This design was run with modified .lib files in place of the original ASAP7 PDK's. Gate delays, capacitances and power were changed (see the excerpt below), so these are not the results of the original ASAP7. The PDK's .lef, .gds and wire RC files are unchanged.

`src/rtl/hud_digit_writer.sv`:
```
// Per-blob modulo-10 hit counters that stream changed digits to hud_digits,
// writing only during vertical blanking so a digit never changes mid-frame.
module hud_digit_writer #(
    parameter int VACTIVE = 768
) (
    input  logic       clk,
    input  logic       reset,
    input  logic       hit,
    input  logic [3:0] hit_blob,
    input  logic       clear,
    input  logic [9:0] vcount,
    output logic       write,
    output logic [3:0] num,
    output logic [3:0] blob,
    output logic       busy
);

    localparam logic [9:0] VBLANK_START = 10'(VACTIVE);

    typedef enum logic {
        ACTIVE,
        BLANK
    } state_t;

    state_t      state;
    logic [3:0]  cnt [16];
    logic [15:0] dirty;
    logic [3:0]  ptr;
    logic        in_blank;

    function automatic logic [3:0] digit_inc(input logic [3:0] v);
        return (v >= 4'd9) ? 4'd0 : v + 4'd1;
    endfunction

    assign in_blank = (vcount >= VBLANK_START);
    assign busy     = |dirty;

    // Later assignments override earlier ones: the scan clears dirty[ptr]
    // first, then clear/hit can set it again in the same cycle.
    always_ff @(posedge clk) begin
        if (reset) begin
            state <= ACTIVE;
            ptr   <= 4'd0;
            write <= 1'b0;
            num   <= 4'd0;
            blob  <= 4'd0;
            dirty <= '1;
            for (int i = 0; i < 16; i++) cnt[i] <= 4'd0;
        end else begin
            write <= 1'b0;

            case (state)
                ACTIVE: begin
                    if (in_blank) begin
                        state <= BLANK;
                        ptr   <= 4'd0;
                    end
                end
                BLANK: begin
                    if (!in_blank) state <= ACTIVE;
                    ptr <= ptr + 4'd1;
                    if (dirty[ptr]) begin
                        write      <= 1'b1;
                        num        <= cnt[ptr];
                        blob       <= ptr;
                        dirty[ptr] <= 1'b0;
                    end
                end
                default: state <= ACTIVE;
            endcase

            if (clear) begin
                dirty <= '1;
                for (int i = 0; i < 16; i++) cnt[i] <= 4'd0;
            end else if (hit) begin
                cnt[hit_blob]   <= digit_inc(cnt[hit_blob]);
                dirty[hit_blob] <= 1'b1;
            end
        end
    end

endmodule
```
`config.mk`:
```
export PLATFORM = asap7
export DESIGN_NAME = hud_digit_writer
export DESIGN_NICKNAME = d
export VERILOG_FILES = /design/src/rtl/hud_digit_writer.sv
export SDC_FILE = /design/constraint.sdc
export NUM_CORES = 1
export LEC_CHECK = 0
export BUFFER_PORTS_ARGS = -buffer_cell BUFx4_ASAP7_75t_R
export CORE_ASPECT_RATIO = 0.6
export CORE_MARGIN = 1.5
export CORE_UTILIZATION = 45
export CORNER = WC
export DETAILED_ROUTE_END_ITERATION = 12
export GPL_TIMING_DRIVEN = 0
export HOLD_SLACK_MARGIN = 12.0
export PLACE_DENSITY = 0.66
export SLEW_MARGIN = 0
export SYNTH_ARGS = -nofsm -noshare
export SYNTH_HDL_FRONTEND = slang
export SYNTH_SLANG_ARGS = --single-unit
export WC_NLDM_LIB_FILES = /design/modified/asap7sc7p5t_AO_RVT_SS_nldm_211120.lib /design/modified/asap7sc7p5t_INVBUF_RVT_SS_nldm_220122.lib /design/modified/asap7sc7p5t_OA_RVT_SS_nldm_211120.lib /design/modified/asap7sc7p5t_SIMPLE_RVT_SS_nldm_211120.lib /design/modified/asap7sc7p5t_SEQ_RVT_SS_nldm_220123.lib
```
`constraint.sdc`:
```
# times in ps, capacitances in fF
create_clock -name clk -period 550 [get_ports clk]
set_input_delay 0 -clock clk [delete_from_list [all_inputs] [get_ports clk]]
set_output_delay 0 -clock clk [all_outputs]
set_load 3 [all_outputs]
```
`asap7_excerpts/config.mk`:
```
# From asap7/config.mk (excerpt)
# The design's config.mk overrides what is set with ?=.
export DONT_USE_CELLS          = *x1p*_ASAP7* *xp*_ASAP7*
export DONT_USE_CELLS          += SDF* ICG*
export PLACE_DENSITY ?= 0.60
export MIN_ROUTING_LAYER       ?= M2
export MIN_CLK_ROUTING_LAYER   ?= M4
export MAX_ROUTING_LAYER       ?= M7
```
`asap7_excerpts/tech.lef`:
```
# From asap7/lef/asap7_tech_1x_201209.lef (excerpt)
LAYER M2
  TYPE ROUTING ;
  DIRECTION HORIZONTAL ;
  WIDTH 0.018 ;
  PITCH 0.045 0.036 ;
END M2
LAYER M3
  TYPE ROUTING ;
  DIRECTION VERTICAL ;
  PITCH 0.036 ;
  WIDTH 0.018 ;
END M3
LAYER M4
  TYPE ROUTING ;
  DIRECTION HORIZONTAL ;
  PITCH 0.048 ;
  WIDTH 0.024 ;
END M4
LAYER M5
  TYPE ROUTING ;
  DIRECTION VERTICAL ;
  PITCH 0.048 ;
  WIDTH 0.024 ;
END M5
LAYER M6
  TYPE ROUTING ;
  DIRECTION HORIZONTAL ;
  PITCH 0.064 ;
  WIDTH 0.032 ;
END M6
LAYER M7
  TYPE ROUTING ;
  DIRECTION VERTICAL ;
  PITCH 0.064 ;
  WIDTH 0.032 ;
  TYPE ROUTING ;
  DIRECTION VERTICAL ;
END M7
# From asap7/lef/asap7sc7p5t_28_R_1x_220121a.lef (excerpt)
SITE asap7sc7p5t
  CLASS CORE ;
  SIZE 0.054 BY 0.270 ;
END asap7sc7p5t
```
`asap7_excerpts/setRC.tcl`:
```
# From asap7/setRC.tcl (excerpt)
# kohm/um and fF/um, for estimates until the routed wires are extracted.
set_layer_rc -layer M2 -resistance 4.62311E-02 -capacitance 1.84542E-01
set_layer_rc -layer M3 -resistance 3.63251E-02 -capacitance 1.53955E-01
set_layer_rc -layer M4 -resistance 2.03083E-02 -capacitance 1.89434E-01
set_layer_rc -layer M5 -resistance 1.93005E-02 -capacitance 1.71593E-01
set_layer_rc -layer M6 -resistance 1.18619E-02 -capacitance 1.76146E-01
set_layer_rc -layer M7 -resistance 1.25311E-02 -capacitance 1.47030E-01
set_wire_rc -signal -resistance 3.23151E-02 -capacitance 1.73323E-01
set_wire_rc -clock -resistance 5.13971E-02 -capacitance 1.44549E-01
```
`asap7_excerpts/modified/cells.lib`:
```
/* Modified .lib (not the original ASAP7 values) */
/* Excerpt of the modified library that the flow read. Cells: for some kinds of gate, the type with
   the most total area after synthesis of run 1. It also covers part of the worst setup path after
   synthesis of run 1. Some of that path's arcs have their delay table, with only the index points
   near the path's slews and loads. Further tables are examples, with their first few index points
   only. Units and nominal conditions, the same in each file, are given once. Everything else is
   left out. */
/* /design/modified/asap7sc7p5t_AO_RVT_SS_nldm_211120.lib (modified) */
library (asap7sc7p5t_AO_RVT_SS_nldm_211120) {
  delay_model : table_lookup;
  capacitive_load_unit (1,ff);
  leakage_power_unit : "1pW";
  time_unit : "1ps";
  voltage_unit : "1V";
  nom_voltage : 0.63;
  lu_table_template (delay_template_7x7_x1) {
    variable_1 : input_net_transition;
    variable_2 : total_output_net_capacitance;
  }
  cell (AO21x1_ASAP7_75t_R) {
    area : 0.08748;
    leakage_power () {
      value : 765.874;
    }
    pin (Y) {
      direction : output;
      function : "(A1 * A2) + (B)";
      timing () {
        related_pin : "A1";
        timing_sense : positive_unate;
        timing_type : combinational;
        cell_rise (delay_template_7x7_x1) {
          index_1 ("5, 10, 20");
          index_2 ("0.72, 1.44");
          values ( \
            "24.5304, 29.7503", \
            "25.7857, 31.0087", \
            "28.2136, 33.4025" \
          );
        }
      }
    }
    pin (A1) {
      direction : input;
      capacitance : 0.391025;
    }
    pin (A2) {
      direction : input;
      capacitance : 0.401472;
    }
    pin (B) {
      direction : input;
      capacitance : 0.402147;
    }
  }
}
/* /design/modified/asap7sc7p5t_INVBUF_RVT_SS_nldm_220122.lib (modified) */
library (asap7sc7p5t_INVBUF_RVT_SS_nldm_211120) {
  lu_table_template (delay_template_7x7_x1) {
    variable_1 : input_net_transition;
    variable_2 : total_output_net_capacitance;
  }
  cell (BUFx2_ASAP7_75t_R) {
    area : 0.0729;
    leakage_power () {
      value : 980.668;
    }
    pin (Y) {
      direction : output;
      function : "A";
    }
    pin (A) {
      direction : input;
      capacitance : 0.37481;
    }
  }
  cell (BUFx6f_ASAP7_75t_R) {
    area : 0.1458;
    pin (Y) {
      direction : output;
      function : "A";
      timing () {
        related_pin : "A";
        timing_sense : positive_unate;
        timing_type : combinational;
        cell_fall (delay_template_7x7_x1) {
          index_1 ("5, 10, 20, 40, 80");
          index_2 ("5.76, 11.52, 23.04");
          values ( \
            "39.6886, 48.0251, 62.8248", \
            "42.3918, 50.6557, 65.4628", \
            "47.6449, 56.0004, 70.7933", \
            "57.8624, 66.1741, 80.9141", \
            "73.2368, 82.0444, 97.1244" \
          );
        }
      }
    }
    pin (A) {
      direction : input;
      capacitance : 0.828238;
    }
  }
  cell (INVx1_ASAP7_75t_R) {
    area : 0.04374;
    leakage_power () {
      value : 388.937;
    }
    pin (Y) {
      direction : output;
      function : "!A";
      timing () {
        related_pin : "A";
        timing_sense : negative_unate;
        timing_type : combinational;
        cell_rise (delay_template_7x7_x1) {
          index_1 ("5, 10");
          index_2 ("0.72, 1.44, 2.88");
          values ( \
            "16.3944, 24.1284, 39.3999", \
            "19.3141, 27.1014, 42.3903" \
          );
        }
      }
    }
    pin (A) {
      direction : input;
      capacitance : 0.503526;
    }
  }
}
/* /design/modified/asap7sc7p5t_OA_RVT_SS_nldm_211120.lib (modified) */
library (asap7sc7p5t_OA_RVT_SS_nldm_211120) {
  lu_table_template (delay_template_7x7_x1) {
    variable_1 : input_net_transition;
    variable_2 : total_output_net_capacitance;
  }
  power_lut_template (power_template_7x7_x1) {
    variable_1 : input_transition_time;
    variable_2 : total_output_net_capacitance;
  }
  cell (OA211x2_ASAP7_75t_R) {
    area : 0.11664;
    leakage_power () {
      value : 1728.43;
    }
    pin (Y) {
      direction : output;
      function : "(A1 * B * C) + (A2 * B * C)";
      timing () {
        related_pin : "A2";
        timing_sense : positive_unate;
        timing_type : combinational;
        cell_fall (delay_template_7x7_x1) {
          index_1 ("10, 20, 40");
          index_2 ("1.44, 2.88, 5.76");
          values ( \
            "58.5076, 65.663, 76.9819", \
            "61.3698, 68.5082, 79.8785", \
            "68.1521, 75.29, 86.6433" \
          );
        }
      }
      internal_power () {
        related_pin : "C";
        when : "(!A1 * A2 * B)";
        rise_power (power_template_7x7_x1) {
          index_1 ("5, 10, 20");
          index_2 ("1.44, 2.88");
          values ( \
            "0.206212, 0.211616", \
            "0.205242, 0.210662", \
            "0.203535, 0.209385" \
          );
        }
      }
    }
    pin (A1) {
      direction : input;
      capacitance : 0.380115;
    }
    pin (A2) {
      direction : input;
      capacitance : 0.404379;
    }
    pin (B) {
      direction : input;
      capacitance : 0.306551;
    }
    pin (C) {
      direction : input;
      capacitance : 0.315131;
    }
  }
}
/* /design/modified/asap7sc7p5t_SIMPLE_RVT_SS_nldm_211120.lib (modified) */
library (asap7sc7p5t_SIMPLE_RVT_SS_nldm_211120) {
  lu_table_template (delay_template_7x7_x1) {
    variable_1 : input_net_transition;
    variable_2 : total_output_net_capacitance;
  }
  power_lut_template (power_template_7x7_x1) {
    variable_1 : input_transition_time;
    variable_2 : total_output_net_capacitance;
  }
  cell (AND2x2_ASAP7_75t_R) {
    area : 0.08748;
    leakage_power () {
      value : 1739.01;
    }
    pin (Y) {
      direction : output;
      function : "(A * B)";
    }
    pin (A) {
      direction : input;
      capacitance : 0.384847;
    }
    pin (B) {
      direction : input;
      capacitance : 0.421734;
    }
  }
  cell (AND3x1_ASAP7_75t_R) {
    area : 0.08748;
    pin (Y) {
      direction : output;
      function : "(A * B * C)";
      timing () {
        related_pin : "C";
        timing_sense : positive_unate;
        timing_type : combinational;
        cell_fall (delay_template_7x7_x1) {
          index_1 ("20, 40, 80");
          index_2 ("0.72, 1.44");
          values ( \
            "27.2822, 31.3051", \
            "33.7455, 37.799", \
            "42.5951, 46.9161" \
          );
        }
      }
    }
    pin (A) {
      direction : input;
      capacitance : 0.471854;
    }
    pin (B) {
      direction : input;
      capacitance : 0.439574;
    }
    pin (C) {
      direction : input;
      capacitance : 0.438895;
    }
  }
  cell (NAND2x1_ASAP7_75t_R) {
    area : 0.08748;
    leakage_power () {
      value : 754.726;
    }
    pin (Y) {
      direction : output;
      function : "(!A) + (!B)";
      timing () {
        related_pin : "A";
        timing_sense : negative_unate;
        timing_type : combinational;
        cell_fall (delay_template_7x7_x1) {
          index_1 ("20, 40, 80");
          index_2 ("0.72, 1.44");
          values ( \
            "16.8851, 20.8222", \
            "21.0752, 25.7939", \
            "26.8246, 33.0578" \
          );
        }
      }
      internal_power () {
        related_pin : "B";
        rise_power (power_template_7x7_x1) {
          index_1 ("5, 10");
          index_2 ("0.72, 1.44, 2.88");
          values ( \
            "0.201284, 0.20758, 0.21216", \
            "0.193018, 0.200901, 0.206361" \
          );
        }
      }
    }
    pin (A) {
      direction : input;
      capacitance : 0.934148;
    }
    pin (B) {
      direction : input;
      capacitance : 0.933688;
    }
  }
  cell (NOR2x1_ASAP7_75t_R) {
    area : 0.08748;
    leakage_power () {
      value : 649.214;
    }
    pin (Y) {
      direction : output;
      function : "(!A * !B)";
      timing () {
        related_pin : "A";
        timing_sense : negative_unate;
        timing_type : combinational;
        cell_rise (delay_template_7x7_x1) {
          index_1 ("5, 10");
          index_2 ("0.72, 1.44");
          values ( \
            "20.4987, 27.3344", \
            "22.8979, 29.7843" \
          );
        }
      }
    }
    pin (A) {
      direction : input;
      capacitance : 0.902597;
    }
    pin (B) {
      direction : input;
      capacitance : 0.917428;
    }
  }
  cell (OR3x1_ASAP7_75t_R) {
    area : 0.08748;
    leakage_power () {
      value : 528.766;
    }
    pin (Y) {
      direction : output;
      function : "(A) + (B) + (C)";
      timing () {
        related_pin : "B";
        timing_sense : positive_unate;
        timing_type : combinational;
        cell_fall (delay_template_7x7_x1) {
          index_1 ("20, 40");
          index_2 ("0.72, 1.44");
          values ( \
            "75.7282, 84.8914", \
            "82.9532, 92.1406" \
          );
        }
      }
    }
    pin (A) {
      direction : input;
      capacitance : 0.499753;
    }
    pin (B) {
      direction : input;
      capacitance : 0.464922;
    }
    pin (C) {
      direction : input;
      capacitance : 0.465396;
    }
  }
  cell (XNOR2x1_ASAP7_75t_R) {
    area : 0.17496;
    leakage_power () {
      value : 1927.71;
    }
    pin (Y) {
      direction : output;
      function : "(A * B) + (!A * !B)";
      timing () {
        related_pin : "A";
        timing_sense : positive_unate;
        timing_type : combinational;
        when : "B";
        cell_rise (delay_template_7x7_x1) {
          index_1 ("5, 10, 20");
          index_2 ("0.72, 1.44");
          values ( \
            "47.7096, 53.4582", \
            "50.1348, 55.7499", \
            "55.938, 61.3461" \
          );
        }
      }
    }
    pin (A) {
      direction : input;
      capacitance : 1.18413;
    }
    pin (B) {
      direction : input;
      capacitance : 1.19163;
    }
  }
}
/* /design/modified/asap7sc7p5t_SEQ_RVT_SS_nldm_220123.lib (modified) */
library (asap7sc7p5t_SEQ_RVT_SS_nldm_220123) {
  lu_table_template (delay_template_7x7) {
    variable_1 : input_net_transition;
    variable_2 : total_output_net_capacitance;
  }
  power_lut_template (passive_power_template_7x1) {
    variable_1 : input_transition_time;
  }
  cell (DFFHQNx1_ASAP7_75t_R) {
    area : 0.2916;
    leakage_power () {
      value : 1227.81;
    }
    pin (QN) {
      direction : output;
      function : "IQN";
      timing () {
        related_pin : "CLK";
        timing_sense : non_unate;
        timing_type : rising_edge;
        cell_rise (delay_template_7x7) {
          index_1 ("5, 10");
          index_2 ("0.72, 1.44");
          values ( \
            "68.2046, 75.7694", \
            "69.9935, 77.5531" \
          );
        }
      }
    }
    pin (CLK) {
      direction : input;
      capacitance : 0.330512;
      internal_power () {
        when : "(!D * !QN)";
        fall_power (passive_power_template_7x1) {
          index_1 ("5, 10, 20");
          values ( \
            "0.699518, 0.696258, 0.689908" \
          );
        }
      }
    }
    pin (D) {
      direction : input;
      capacitance : 0.388297;
    }
    ff (IQN,IQNN) {
      clocked_on : "CLK";
      next_state : "!D";
    }
  }
}
```
Results with the modified .lib:
== After elaboration in Yosys (flattened, before gate mapping) ==
Memory sizes are Yosys's and may differ from the RTL's. A register that Yosys moved wholly into a read port is not among the register bits.
Index checks and enable logic that the tools add are counted.

* Memories kept: 1
* Memory bits (writable): 64
* Register bits: 26
* Output and inout port bits: 10
* Logic and storage cells: 85
* Input bits: 18

{| class="wikitable"
|+ Memories
! name !! words !! width !! read ports !! clocked after Yosys merged registers in !! write ports !! RTL line !! text
|-
| cnt || 16 || 4 || 2 || 1 || 16 || 26 || <nowiki>logic [3:0] cnt [16];</nowiki>
|}

* Muxes and demuxes: 43
* $lt $le $gt $ge: 6
* Add/subtract/negate cells: 2
* Bitwise gates (word level): 20
* Reduce and logical (&&, ||, !) cells: 7
* Equality and inequality tests: 1

{| class="wikitable"
|+ Operator list
! kind !! number
|-
| 2-to-1 mux 4 bit || 20
|-
| 2-to-1 mux 16 bit || 4
|-
| bitwise AND 16 bit || 1
|-
| inverter 16 bit || 1
|-
| bitwise OR 1 bit || 16
|-
| bitwise OR 16 bit || 1
|-
| OR reduction 16 bit || 1
|-
| 2-to-1 mux 1 bit || 15
|-
| greater-or-equal comparator 10 bit, second input constant || 1
|-
| less-than comparator 4 x 5 -> 1 bit, second input constant || 2
|-
| adder 4 x 1 -> 4 bit, second input constant || 2
|-
| demux 1 bit (select 4 bit) || 2
|-
| greater-or-equal comparator 4 x 1 -> 1 bit, second input constant || 2
|-
| one-hot mux 4 bit (2 select lines) || 1
|-
| binary-select mux 1 bit (select 4 bit) || 1
|-
| greater-or-equal comparator 4 bit, second input constant || 1
|-
| OR reduction 2 bit || 2
|-
| OR reduction 4 bit || 1
|-
| logical AND 1 bit || 2
|-
| != test 2 bit, second input constant || 1
|-
| AND reduction 2 bit || 1
|-
| inverter 1 bit || 1
|}

== Logic depth before layout (Yosys ltp) ==
Gate-level depths: netlist of run 1.

* Depth in word-level cells: 11
* Gate-level depth with buffers: 11
* Depth with buffers taken out: 7

== Worst setup path after synthesis of run 1 ==
OpenSTA, ideal clock, no wires.

* Path type: register to register
* From: reg ptr[1]
* To: reg blob[2]
* Stages on the path, launching flop included: 12
* Buffers on the path: 5
* Clock period less this slack: 610.4 ps
* Setup slack: -60.4 ps
* Arrival time: 601.0 ps
* Data required time: 540.6 ps
* Library setup time: 9.4 ps
* Cell sequence: DFFHQNx1 -> BUFx3 -> BUFx3 -> NAND2x1 -> OA211x2 -> OR3x1 -> AND3x1 -> OA21x2 -> BUFx6f -> BUFx6f -> OA211x2 -> BUFx2

* Longest elaborated chain between the ends: 3

{| class="wikitable"
|+ RTL lines
! item !! RTL line !! text
|-
| start: declaration || 28 || <nowiki>logic [3:0] ptr;</nowiki>
|-
| start signal: assignment || 61 || <nowiki>ptr <= ptr + 4'd1;</nowiki>
|-
| binary-select mux 1 bit (select 4 bit) || 62 || <nowiki>if (dirty[ptr]) begin</nowiki>
|-
| 2-to-1 mux 1 bit (not written as such) || 62 ||
|-
| AND reduction 2 bit (no line) || -- ||
|-
| end signal: assignment || 65 || <nowiki>blob <= ptr;</nowiki>
|-
| end: declaration || 14 || <nowiki>output logic [3:0] blob,</nowiki>
|}

No other way between the ends. The select of a mux whose other input is x is not followed.
A chain may end at the register's enable or synchronous reset.

== Worst setup path in the final report of run 1 ==
* From: reg ptr[1]
* To: reg num[3] (read register of cnt)

* Longest elaborated chain between the ends: 3

{| class="wikitable"
|+ RTL lines
! item !! RTL line !! text
|-
| binary-select mux 1 bit (select 4 bit) || 62 ||
|-
| 2-to-1 mux 1 bit (not written as such) || 62 ||
|-
| AND reduction 2 bit (no line) || -- ||
|-
| end: declaration || 13 || <nowiki>output logic [3:0] num,</nowiki>
|}

Several ways; a longest one is shown, not always the timed one. The select of a mux whose other input is x is not followed.

== Cells and area after synthesis of run 1, for the excerpt's cell types ==
{| class="wikitable"
|+ Instances and area
! cell type !! number !! total area (um^2)
|-
| DFFHQNx1 || 94 || 27.410
|-
| NAND2x1 || 92 || 8.048
|-
| OA211x2 || 68 || 7.932
|-
| AND2x2 || 60 || 5.249
|-
| AO21x1 || 45 || 3.937
|-
| OR3x1 || 45 || 3.937
|-
| BUFx2 || 48 || 3.499
|-
| INVx1 || 79 || 3.455
|-
| NOR2x1 || 26 || 2.274
|-
| AND3x1 || 23 || 2.012
|-
| BUFx6f || 6 || 0.875
|-
| XNOR2x1 || 1 || 0.175
|-
| other types (22) || 156 || 20.150
|-
| all cells || 743 || 88.953
|}

== Slew, load and delay along the worst setup path after synthesis of run 1 ==
OpenSTA, ideal clock, no wires.

* Path type: register to register
* Launch clock arrival: 0.0 ps

{| class="wikitable"
|+ Arc by arc
! cell type !! timing arc !! edge in and out !! input slew (ps) !! output load (fF) !! arc delay (ps) !! arrival at the output (ps)
|-
| DFFHQNx1 || CLK -> QN || rise -> rise || 0.0 || 0.43 || 63.4 || 63.4
|-
| BUFx3 || A -> Y || rise -> rise || 23.5 || 2.68 || 46.7 || 110.1
|-
| BUFx3 || A -> Y || rise -> rise || 28.8 || 7.12 || 64.4 || 174.5
|-
| NAND2x1 || A -> Y || rise -> fall || 59.0 || 0.30 || 20.6 || 195.1
|-
| OA211x2 || B -> Y || fall -> fall || 19.6 || 0.46 || 62.3 || 257.4
|-
| OR3x1 || B -> Y || fall -> fall || 22.9 || 0.43 || 73.1 || 330.5
|-
| AND3x1 || C -> Y || fall -> fall || 27.0 || 0.46 || 28.1 || 358.5
|-
| OA21x2 || A2 -> Y || fall -> fall || 11.0 || 0.83 || 41.6 || 400.1
|-
| BUFx6f || A -> Y || fall -> fall || 17.4 || 5.77 || 46.3 || 446.4
|-
| BUFx6f || A -> Y || fall -> fall || 25.2 || 6.25 || 51.0 || 497.4
|-
| OA211x2 || A2 -> Y || fall -> fall || 26.6 || 0.37 || 58.3 || 555.8
|-
| BUFx2 || A -> Y || fall -> fall || 22.9 || 0.38 || 45.2 || 601.0
|}

* Arrival time: 601.0 ps
* Data required time: 540.6 ps
* Setup slack: -60.4 ps

Results with the modified .lib:
==> results.rst, run 1 <==
.. list-table::
   :header-rows: 1

   * - Metric
     - Value
   * - Status
     - complete, but fails checks
   * - Violated checks
     - setup timing
   * - Signal arrival time at the worst endpoint
     - 735 ps
   * - Leading cell types in the layout, fill and taps excluded
     - DFFHQNx1_ASAP7_75t_R (94), NAND2x1_ASAP7_75t_R (91), INVx1_ASAP7_75t_R (70)
   * - Area fraction in compound gates after synthesis
     - 0.3140
   * - Core Rows
     - 39
   * - Final setup violation count
     - 50
   * - Unrepaired setup endpoints after global routing
     - true
   * - Standby leakage power
     - a little over 0.9 uW
   * - Xor/xnor share of the synthesized area
     - 0.003770
   * - Area of the core region
     - 190.5 um^2
   * - Sequential cell area fraction in the yosys report
     - 0.3081
   * - Capturing element type of the critical path
     - flip-flop
   * - Count of max-cap constraint violations
     - 0
   * - Crit path kind
     - reg2reg
   * - Most common cell after layout, fill and taps aside
     - DFFHQNx1_ASAP7_75t_R
   * - Die ar.
     - 293.8 um^2
   * - Pin count of the biggest net entering global routing
     - 15
   * - Worst hold path stage count
     - 5
   * - Average footprint of a synthesized cell
     - 0.1197 um^2
   * - TritonCTS Buffers
     - 9
   * - Root buffer cell
     - BUFx4_ASAP7_75t_R
   * - Overflow left after global routing
     - 0
   * - Number of search-and-repair iterations in the first detailed-routing pass
     - 4
   * - Actual slew at the worst max-slew pin
     - about 180 ps
   * - Port buffer count
     - 14
   * - Worst endpoint required time
     - 693 ps
   * - CTS tree
     - done
   * - Flip-flop and latch count after synthesis
     - 94
   * - HP Class
     - in2reg
   * - Synthesized net count
     - 761
   * - Vias
     - 7341
   * - Global-route wire length before repair
     - 3747 um
   * - IO Count
     - 28
   * - Nature of the critical path startpoint
     - flip-flop
   * - Area Growth Syn to Fin
     - 14.39%
   * - Setup ws final
     - -42.94 ps
   * - Pwr Total
     - ~410 uW
   * - Worst-case vdd ir drop
     - 1349 uV
   * - Diodes inserted
     - 0
   * - Die Y
     - ~14 um
   * - Average detailed-routed wire length per instance
     - 2.872 um
   * - Weighted congestion at the end of routability-driven global placement
     - 0.6597
   * - Setup TNS Final
     - -1045 ps
   * - Fraction of layout cells with a size suffix above 1
     - 0.4429
   * - Number of global-route vias before repair
     - 6351
   * - Post-layout min period
     - around 590 ps
   * - Final Skew
     - 11.19 ps
   * - Post-layout util
     - 0.5342
   * - Reg2reg setup slack
     - -43 ps
   * - Hold Violations, Final
     - 0
   * - Clock Path Buffers
     - 2
   * - Post-synth ARST share
     - 0
   * - Period Utilization, post-route
     - 1.078
   * - Clock slew at reported path FFs
     - 57 ps
   * - Total track usage
     - 0.1038
   * - Most instantiated flip-flop cell in the synthesis netlist
     - DFFHQNx1_ASAP7_75t_R
   * - H-tree levels
     - 3
   * - Pwr Density
     - 4056 nW/um^2
   * - DR DRC count
     - 0
   * - Number of cell instances on the worst register-to-register path
     - 9
   * - Count of routing violations after the opening detailed-route iteration
     - 202
   * - Worst slew margin
     - 0.4508
   * - X dimension of the die
     - roughly 21 um
   * - Max Slew Vio Count
     - 0
   * - Fin nets
     - 830
   * - Fraction of the mapped netlist area in adder cells
     - 0
   * - Unique masters post-synth
     - 34
   * - Max frequency
     - 1.687 GHz
   * - Synth Instances
     - ~740
   * - Total wire length after detailed routing
     - 2565 um
   * - Count of clock tree sinks
     - 94
   * - Post-synthesis instance area
     - approximately 90 um^2
   * - Antenna viol nets, final
     - 0
   * - Simple-Gate Fraction of Synth Area
     - 0.2657
   * - Synth warn
     - 1
   * - Largest family of logic cells by synthesized area
     - compound AO/OA/AOI/OAI gates
   * - Post-route worst hold slack
     - ~21 ps
   * - Starting Density
     - 0.4670
   * - Top fanout value on the critical path
     - 10
   * - Detailed placer's ending HPWL
     - about 1800 um
   * - Fillers
     - 950
   * - Avg Vias per Cell
     - 8.221
   * - Latest clock arrival within the worst-skew pair
     - 145 ps
## synthesized netlist by cell type (all sizes together) (8+ instances only)
cell | n | share of area
AOI211 | 8 | 0.016
OA21 | 43 | 0.049
OA33 | 8 | 0.013
AND3 | 23 | 0.023
OAI21 | 8 | 0.010
OA211 | 68 | 0.089
NAND2 | 93 | 0.092
AND2 | 67 | 0.070
AO21 | 45 | 0.044
DFFHQN | 94 | 0.31
AO211 | 9 | 0.024
OAI22 | 17 | 0.028
BUF | 66 | 0.067
INV | 82 | 0.041
AOI21 | 26 | 0.034
OR3 | 45 | 0.044
NOR2 | 26 | 0.026
## area by class of cell
class	count	area (um^2)	area share
flip-flops and latches	94	27.41	0.2694
multi-input cells	502	52.52	0.5161
well taps	78	2.274	0.02235
inverters	82	3.849	0.03783
repair buffers	64	7.844	0.07709
plain buffers	59	6.517	0.06405
clock buffers	11	1.108	0.01089
clock inverters	3	0.2333	0.002293
## layer usage
layer  vias up  wire (um)  GRT usage
M1        2669          -          -
M2        3897       1015     0.2695
M3         714       1021     0.1718
M4          59        491    0.05534
M5           2         34    0.01261
M6           0          2          0
M7           -          0          0
## kinds of logic (layout without fill, tap and decap cells)
| family | Yosys count | in the layout |
|---|---|---|
| flip-flops | 94 | 94 |
| buffers and inverters | 148 | 219 |
| AND/OR/NAND/NOR | 263 | 263 |
| AO/OA/AOI/OAI | 236 | 237 |
| XOR/XNOR | 2 | 2 |
## timing repair
item,4_1_cts,5_1_grt
setup buffers,25,3
gates cloned,7,0
endpoints found under the setup margin,65,61
pin swaps,25,7
resized for setup,49,6
hold buffers,16,0
endpoints found under the hold margin,22,0
## power by group
| part | switching (uW) | total [uW] | leakage, uW | internal, uW |
|---|---|---|---|---|
| clock network | 43.4 | 83.9 | 0.0111 | 40.4 |
| logic | 33.8 | 80.3 | 0.803 | 45.7 |
| registers | 0.905 | 249 | 0.0975 | 248 |
| total | 78.2 | 413 | 0.912 | 334 |
## stage by stage
step / setup WS [ps] / cell area [um^2] / cells
2_1_floorplan: -29.49 / 89.48 / 743
3_3_place_gp: -106.6 / 93.18 / 835
3_5_place_dp: -105.7 / 93.18 / 835
4_1_cts: -34.97 / 101.0 / 890
5_1_grt: -50.97 / 101.8 / 893
6_report: -42.94 / 101.8 / 893
## worst paths after layout
kind / endpoint / from
max: num[3] / ptr[1]
min: cnt[9][2] / hit_blob[3]
max reg2reg: num[3] / ptr[1]
min reg2reg: cnt[0][1] / cnt[0][1]
## critical path, stage by stage (launching register included)
cell                  delay [ps]
DFFHQNx1_ASAP7_75t_R          89
BUFx6f_ASAP7_75t_R            51
BUFx6f_ASAP7_75t_R            54
BUFx3_ASAP7_75t_R             89
NAND2x1_ASAP7_75t_R           25
OA211x2_ASAP7_75t_R           64
OR3x1_ASAP7_75t_R             96
AND3x1_ASAP7_75t_R            37
OA21x2_ASAP7_75t_R            43
OA21x2_ASAP7_75t_R            42
## state kept, by name (all words and copies together) (netlist names)
register and count:
blob 4, num 4, ptr 4, dirty 16
state 1, write 1, cnt 64
Note: power is estimated with default switching activity, not from simulation.
==> run 2: changes to the inputs <==
--- a/config.mk
+++ b/config.mk
@@ -13,7 +13,6 @@
 export DETAILED_ROUTE_END_ITERATION = 12
 export GPL_TIMING_DRIVEN = 0
 export HOLD_SLACK_MARGIN = 12.0
-export PLACE_DENSITY = 0.66
 export SLEW_MARGIN = 0
 export SYNTH_ARGS = -nofsm -noshare
 export SYNTH_HDL_FRONTEND = slang
==> constraint.sdc (replaced) <==
# times in ps, capacitances in fF
create_clock -name clk -period 680 [get_ports clk]
set_input_delay 0 -clock clk [delete_from_list [all_inputs] [get_ports clk]]
set_output_delay 0 -clock clk [all_outputs]
set_load 3 [all_outputs]
Results with the modified .lib:
==> run 2 against run 1 <==
Critical path depth is 1 lower. Design area shrank 5.7%. Largest cell class unchanged. Total power is 17% lower. Register-to-register slack improved by 50 ps. Sequential power shrank 19%. The flow now finishes without violations. Die area unchanged. Sequential share of layout area up 1.6 points. Sequential cell count did not move. Critical path type unchanged. Count of clock-buffer cells in the layout increased by 2. Wire length down 4.7%.
==> results.rst, run 2 (same netlist as run 1, synthesis figures left out) <==
.. list-table::
   :header-rows: 1

   * - Metric
     - Value
   * - Post-route non-filler standard cell count
     - 869 (was 893)
   * - Max frequency
     - 1.485 GHz (was 1.687 GHz)
   * - Core Rows
     - 39 (unchanged)
   * - Count of clock tree sinks
     - 94 (unchanged)
   * - Clock Path Buffers
     - 2 (unchanged)
   * - Reg2reg setup slack
     - 7 ps (was -43 ps)
   * - Period Utilization, post-route
     - 0.9903 (was 1.078)
   * - Die ar.
     - 293.8 um^2 (unchanged)
   * - Largest registers ranked by flip-flop count
     - cnt: 64 flops, dirty: 16 flops (unchanged)
   * - M3 wire len
     - 979 um (was 1021 um)
   * - X dimension of the die
     - 21.15 um (unchanged)
   * - Post-layout min period
     - 673.4 ps (was 592.9 ps)
   * - Detailed placer's ending HPWL
     - 1848 um (was 1828 um)
   * - Number of cell instances on the worst register-to-register path
     - 8 (was 9)
   * - Register area
     - 27.41 um^2 (unchanged)
   * - Average detailed-routed wire length per instance
     - 2.812 um (was 2.872 um)
   * - Setup ws final
     - 6.600 ps (was -42.94 ps)
   * - Final Skew
     - 11.01 ps (was 11.19 ps)
   * - Hold Violations, Final
     - 0 (unchanged)
   * - Worst endpoint required time
     - 826 ps (was 693 ps)
   * - HP Class
     - in2reg (unchanged)
   * - Area Growth Syn to Fin
     - 7.851% (was 14.39%)
   * - Clock slew at reported path FFs
     - 60 ps (was 57 ps)
   * - Area of the core region
     - 190.5 um^2 (unchanged)
   * - Port buffer count
     - 14 (unchanged)
   * - CTS tree
     - done (unchanged)
   * - Number of global-route vias before repair
     - 6176 (was 6351)
   * - Setup TNS Final
     - 0 ps (was -1045 ps)
   * - Worst slew margin
     - 0.3093 (was 0.4508)
   * - Worst-case vdd ir drop
     - 1289 uV (was 1349 uV)
   * - Standby leakage power
     - 0.8117 uW (was 0.9117 uW)
   * - Total track usage
     - 0.09926 (was 0.1038)
   * - Largest reg by FF count
     - cnt (unchanged)
   * - Most common cell after layout, fill and taps aside
     - DFFHQNx1_ASAP7_75t_R (unchanged)
   * - Actual slew at the worst max-slew pin
     - 221.0 ps (was 175.7 ps)
   * - Fillers
     - 1029 (was 950)
   * - Pwr Density
     - 3561 nW/um^2 (was 4056 nW/um^2)
   * - Number of flip-flops in the largest register
     - 64 (unchanged)
   * - Avg Vias per Cell
     - 8.223 (was 8.221)
   * - Total non-filler cell area in the finished layout
     - 95.94 um^2 (was 101.8 um^2)
   * - H-tree levels
     - 3 (unchanged)
   * - Unrepaired setup endpoints after global routing
     - false (was true)
   * - Routed length on M4
     - 340 um (was 491 um)
   * - Final setup violation count
     - 0 (was 50)
   * - Diodes inserted
     - 0 (unchanged)
   * - Start point of the worst min-delay path
     - hit_blob[3] (unchanged)
   * - Cell area reported after detailed placement
     - 92.66 um^2 (was 93.18 um^2)
   * - Root buffer cell
     - BUFx4_ASAP7_75t_R (unchanged)
   * - Reg2reg end
     - num[2] (was num[3])
   * - TritonCTS Buffers
     - 9 (unchanged)
   * - Fraction of layout cells with a size suffix above 1
     - 0.4046 (was 0.4429)
   * - Antenna viol nets, final
     - 0 (unchanged)
   * - Weighted congestion at the end of routability-driven global placement
     - 0.6396 (was 0.6597)
   * - Count of routing violations after the opening detailed-route iteration
     - 172 (was 202)
   * - Leading cell types in the layout, fill and taps excluded
     - DFFHQNx1_ASAP7_75t_R (94), NAND2x1_ASAP7_75t_R (92), INVx1_ASAP7_75t_R (79) (was DFFHQNx1_ASAP7_75t_R (94), NAND2x1_ASAP7_75t_R (91), INVx1_ASAP7_75t_R (70))
   * - Overflow left after global routing
     - 0 (unchanged)
   * - Pin count of the biggest net entering global routing
     - 16 (was 15)
   * - Number of search-and-repair iterations in the first detailed-routing pass
     - 4 (unchanged)
   * - Pre-CTS setup slack
     - 7.253 ps (was -105.7 ps)
   * - Latest clock arrival within the worst-skew pair
     - 147 ps (was 145 ps)
   * - Vias
     - 7146 (was 7341)
   * - Fin nets
     - 804 (was 830)
   * - Crit path kind
     - reg2reg (unchanged)
   * - Max Slew Vio Count
     - 0 (unchanged)
   * - Die Y
     - 13.89 um (unchanged)
   * - Count of max-cap constraint violations
     - 0 (unchanged)
   * - Nature of the critical path startpoint
     - flip-flop (unchanged)
   * - Top fanout value on the critical path
     - 10 (unchanged)
   * - Signal arrival time at the worst endpoint
     - 820 ps (was 735 ps)
   * - Pwr Total
     - 341.7 uW (was 412.7 uW)
   * - Post-CTS Setup Bufs
     - 0 (was 25)
   * - DR DRC count
     - 0 (unchanged)
   * - Capturing instance or port of the critical path
     - num[2] (was num[3])
   * - IO Count
     - 28 (unchanged)
   * - Footprint of the multi-input gates
     - 51.90 um^2 (was 52.52 um^2)
   * - Capturing element type of the critical path
     - flip-flop (unchanged)
   * - Total wire length after detailed routing
     - 2444 um (was 2565 um)
   * - Global-route wire length before repair
     - 3599 um (was 3747 um)
   * - Starting Density
     - 0.4670 (unchanged)
   * - Post-route M2 wirelength
     - 1087 um (was 1015 um)
   * - Worst reg2reg path startpoint
     - ptr[0] (was ptr[1])
   * - Status
     - complete, no violations (was complete, but fails checks)
   * - Placed cell count
     - 835 (unchanged)
   * - Start point of the critical path
     - ptr[0] (was ptr[1])
[run 2: cell count changes in the layout (fill, tap and decap cells not counted), moves of 2 or more]
cell                 change
BUFx12f_ASAP7_75t_R      -7
BUFx2_ASAP7_75t_R       +14
BUFx3_ASAP7_75t_R        +2
BUFx6f_ASAP7_75t_R      -34
INVx1_ASAP7_75t_R        +9
INVx2_ASAP7_75t_R        -8
INVx4_ASAP7_75t_R        -2
INVx5_ASAP7_75t_R        +2
NOR2x1_ASAP7_75t_R       +4
NOR2x2_ASAP7_75t_R       -4
[run 2: worst min path at each step]
| stage | endpoint | slack (ps) | depth (start not counted) |
|---|---|---|---|
| detailed placement | ptr[2] | 55 | 2 |
| global placement | ptr[2] | 53 | 2 |
| CTS | state | 17 | 5 |
| global route | state | 15 | 5 |
| floorplan | state | 38 | 2 |
| finish | cnt[10][2] | 20 | 5 |
[run 2: layout make-up]
type / count / share of cell area
plain buffers: 66 / 0.06322
clock buffers: 13 / 0.01687
clock inverters: 3 / 0.002736
inverters: 82 / 0.03815
multi-input cells: 501 / 0.5410
flip-flops and latches: 94 / 0.2857
well taps: 78 / 0.02371
repair buffers: 32 / 0.02857
[run 2: metal layers]
| metal | vias up | global-route usage | part of all wire |
|---|---|---|---|
| M3 | 620 | 0.1684 | 0.40 |
| M4 | 54 | 0.03776 | 0.14 |
| M7 | - | 0 | 0 |
| M5 | 10 | 0.01302 | 0.013 |
| M6 | 0 | 0 | 0.0016 |
| M1 | 2617 | - | - |
| M2 | 3845 | 0.2663 | 0.44 |
[run 2: report_power, final]
part,internal (uW),switching (uW),total [uW]
clock,51.0,37.1,88.2
sequential,200,0.749,201
combinational,26.5,25.1,52.3
[run 2: per-stage QoR]
step / hold slack, ps / util
final: 20.04 / 0.5036
after CTS: 17.14 / 0.5033
after floorplan: 38.26 / -
after detailed placement: 54.53 / 0.4864
after global placement: 53.41 / 0.4864
after global routing: 15.33 / 0.5036
[run 2: worst max-delay path, stage by stage, from the launching register on]
cell                  delay, ps
DFFHQNx1_ASAP7_75t_R        125
INVx1_ASAP7_75t_R            76
BUFx3_ASAP7_75t_R            90
BUFx2_ASAP7_75t_R            89
OA211x2_ASAP7_75t_R          88
OR3x1_ASAP7_75t_R            75
AND3x1_ASAP7_75t_R           34
OA21x2_ASAP7_75t_R           46
OA21x2_ASAP7_75t_R           42
[run 2: what timing repair did]
action,in CTS,in global routing
endpoints found under the hold margin,19,0
gates resized for setup,1,3
hold buffers,18,0
endpoints found under the setup margin,1,3
==> run 3: changes to the inputs <==
--- a/config.mk
+++ b/config.mk
@@ -6,10 +6,12 @@
 export NUM_CORES = 1
 export LEC_CHECK = 0
 export BUFFER_PORTS_ARGS = -buffer_cell BUFx4_ASAP7_75t_R
+export CAP_MARGIN = 20
 export CORE_ASPECT_RATIO = 0.6
 export CORE_MARGIN = 1.5
 export CORE_UTILIZATION = 45
 export CORNER = WC
+export CTS_BUF_LIST = BUFx2_ASAP7_75t_R BUFx4_ASAP7_75t_R BUFx8_ASAP7_75t_R
 export DETAILED_ROUTE_END_ITERATION = 12
 export GPL_TIMING_DRIVEN = 0
 export HOLD_SLACK_MARGIN = 12.0
Results with the modified .lib:
==> run 3 against run 2 <==
Utilization shrank 0.16 points. Worst hold slack better by 0.051 ps. Via count is 0.48% higher. Non-clock buffer count is the same. Total power fell by 3.9%. Count of clock-buffer cells in the layout shrank 1. Cell count unchanged. Clock skew fell by 0.52 ps. Critical path depth did not move. Sequential share of layout area increased by 0.091 points. Largest cell class unchanged.
==> results.rst, run 3 (same netlist as run 1, synthesis figures left out) <==
.. list-table::
   :header-rows: 1

   * - Metric
     - Value
   * - Status
     - complete, no violations (unchanged)
   * - Max frequency
     - 1.487 GHz (was 1.485 GHz)
   * - Fin nets
     - 804 (unchanged)
   * - Sum of buffers and inverters on the critical path
     - 3 (unchanged)
   * - Avg Vias per Cell
     - 8.262 (was 8.223)
   * - Average detailed-routed wire length per instance
     - 2.818 um (was 2.812 um)
   * - M3 wire len
     - 989 um (was 979 um)
   * - Total wire length after detailed routing
     - 2449 um (was 2444 um)
   * - Pin count of the biggest net entering global routing
     - 16 (unchanged)
   * - Most common cell after layout, fill and taps aside
     - DFFHQNx1_ASAP7_75t_R (unchanged)
   * - Post-CTS Setup Bufs
     - 0 (unchanged)
   * - DR DRC count
     - 0 (unchanged)
   * - Vias
     - 7180 (was 7146)
   * - Critical path's largest stage delay
     - 125 ps (about the same)
   * - Core Rows
     - 39 (unchanged)
   * - Final Skew
     - 10.49 ps (was 11.01 ps)
   * - Register area
     - 27.41 um^2 (unchanged)
   * - X dimension of the die
     - 21.15 um (unchanged)
   * - Worst slew margin
     - 0.3086 (was 0.3093)
   * - Leading cell types in the layout, fill and taps excluded
     - DFFHQNx1_ASAP7_75t_R (94), NAND2x1_ASAP7_75t_R (92), INVx1_ASAP7_75t_R (79) (unchanged)
   * - Root buffer cell
     - BUFx4_ASAP7_75t_R (unchanged)
   * - Pre-CTS setup slack
     - 7.253 ps (unchanged)
   * - Antenna viol nets, final
     - 0 (unchanged)
   * - Area Growth Syn to Fin
     - 7.506% (was 7.851%)
   * - Clock Path Buffers
     - 2 (unchanged)
   * - Number of global-route vias before repair
     - 6186 (was 6176)
   * - Setup TNS Final
     - 0 ps (unchanged)
   * - Signal arrival time at the worst endpoint
     - 818 ps (was 820 ps)
   * - Post-layout min period
     - 672.4 ps (was 673.4 ps)
   * - Count of routing violations after the opening detailed-route iteration
     - 167 (was 172)
   * - Slowest library cell on the worst path
     - DFFHQNx1_ASAP7_75t_R (unchanged)
   * - Total track usage
     - 0.09935 (was 0.09926)
   * - Clock slew at reported path FFs
     - 59 ps (was 60 ps)
   * - Largest registers ranked by flip-flop count
     - cnt: 64 flops, dirty: 16 flops (unchanged)
   * - Max Slew Vio Count
     - 0 (unchanged)
   * - Number of search-and-repair iterations in the first detailed-routing pass
     - 4 (unchanged)
   * - Pwr Density
     - 3433 nW/um^2 (was 3561 nW/um^2)
   * - Top cell by count, worst path
     - OA21x2_ASAP7_75t_R (unchanged)
   * - Nature of the critical path startpoint
     - flip-flop (unchanged)
   * - Count of clock tree sinks
     - 94 (unchanged)
   * - Weighted congestion at the end of routability-driven global placement
     - 0.6396 (unchanged)
   * - Placed cell count
     - 835 (unchanged)
   * - Routed length on M4
     - 348 um (was 340 um)
   * - Standby leakage power
     - 0.8078 uW (was 0.8117 uW)
   * - Footprint of the multi-input gates
     - 51.90 um^2 (unchanged)
   * - Global-route wire length before repair
     - 3603 um (was 3599 um)
   * - Final setup violation count
     - 0 (unchanged)
   * - CTS tree
     - done (unchanged)
   * - Fillers
     - 1032 (was 1029)
   * - Die ar.
     - 293.8 um^2 (unchanged)
   * - Pwr Total
     - 328.3 uW (was 341.7 uW)
   * - Fraction of layout cells with a size suffix above 1
     - 0.4046 (unchanged)
   * - TritonCTS Buffers
     - 9 (unchanged)
   * - Top fanout value on the critical path
     - 10 (unchanged)
   * - Unrepaired setup endpoints after global routing
     - false (unchanged)
   * - Diodes inserted
     - 0 (unchanged)
   * - Largest reg by FF count
     - cnt (unchanged)
   * - Hold Violations, Final
     - 0 (unchanged)
   * - Cell area reported after detailed placement
     - 92.66 um^2 (unchanged)
   * - Area of the core region
     - 190.5 um^2 (unchanged)
   * - Count of max-cap constraint violations
     - 0 (unchanged)
   * - HP Class
     - in2reg (unchanged)
   * - Post-route non-filler standard cell count
     - 869 (unchanged)
   * - Actual slew at the worst max-slew pin
     - 221.3 ps (was 221.0 ps)
   * - Top Layer Used
     - M6 (unchanged)
   * - H-tree levels
     - 3 (unchanged)
   * - IO Count
     - 28 (unchanged)
   * - Latest clock arrival within the worst-skew pair
     - 146 ps (was 147 ps)
   * - Worst endpoint required time
     - 825 ps (was 826 ps)
   * - Crit path kind
     - reg2reg (unchanged)
   * - Setup ws final
     - 7.601 ps (was 6.600 ps)
   * - Overflow left after global routing
     - 0 (unchanged)
   * - Crit path cell chain
     - INVx1 -> BUFx3 -> BUFx2 -> OA211x2 -> OR3x1 -> AND3x1 -> OA21x2 -> OA21x2 (unchanged)
   * - Cell family contributing the most delay on the critical path
     - buffers and inverters (unchanged)
   * - Capturing element type of the critical path
     - flip-flop (unchanged)
   * - Die Y
     - 13.89 um (unchanged)
   * - Post-route M2 wirelength
     - 1076 um (was 1087 um)
   * - Number of flip-flops in the largest register
     - 64 (unchanged)
   * - Port buffer count
     - 14 (unchanged)
   * - Period Utilization, post-route
     - 0.9888 (was 0.9903)
   * - Total non-filler cell area in the finished layout
     - 95.63 um^2 (was 95.94 um^2)
   * - Worst-case vdd ir drop
     - 1092 uV (was 1289 uV)
   * - Detailed placer's ending HPWL
     - 1848 um (unchanged)
   * - Starting Density
     - 0.4670 (unchanged)
run 3: cell count changes in the layout (fill, tap and decap cells not counted), sizes merged:
cell  change
INV       +1
BUF       -1
run 3: metrics by stage:
step | hold slack, ps | utilization
2_1_floorplan | 38.26 | -
3_3_place_gp | 53.41 | 0.4864
3_5_place_dp | 54.53 | 0.4864
4_1_cts | 17.14 | 0.5016
5_1_grt | 15.33 | 0.5020
6_report | 20.09 | 0.5020
run 3: final timing paths:
path	endpoint	startpoint	slack (ps)	cells past startpoint
worst max-delay path	num[2]	ptr[0]	8	8
worst min-delay path	cnt[10][2]	hit_blob[3]	20	5
worst max register to register	num[2]	ptr[0]	8	8
worst min register to register	cnt[4][1]	cnt[4][1]	105	2
run 3: final cells by class:
type | instances | area share
flip-flops and latches | 94 | 0.2866
plain buffers | 66 | 0.06342
well taps | 78 | 0.02378
repair buffers | 32 | 0.02866
clock inverters | 4 | 0.003507
clock buffers | 12 | 0.01296
inverters | 82 | 0.03827
multi-input cells | 501 | 0.5428
run 3: power breakdown:
part           switching (uW)  total [uW]  leakage (uW)  internal [uW]
combinational            25.1        52.3         0.697           26.5
sequential              0.745         201        0.0975            200
clock                    36.9        74.8        0.0133           38.0
run 3: worst register-to-register path: cells and delay by family, from the launching register on:
family,cells,stage delay (ps)
AND/OR/NAND/NOR,2,111
buffers and inverters,3,257
flip-flops,1,125
AO/OA/AOI/OAI,3,180
run 3: what timing repair did:
item	CTS	global route
resized for setup	1	3
setup endpoints to repair	1	3
hold endpoints to repair	19	0
gates cloned	0	0
hold buffers	18	0
run 3: per-layer routing:
layer | vias to the layer above | track usage
M6 | 0 | 0
M3 | 625 | 0.1692
M1 | 2618 | -
M7 | - | 0
M4 | 39 | 0.03776
M2 | 3894 | 0.2658
M5 | 4 | 0.01302
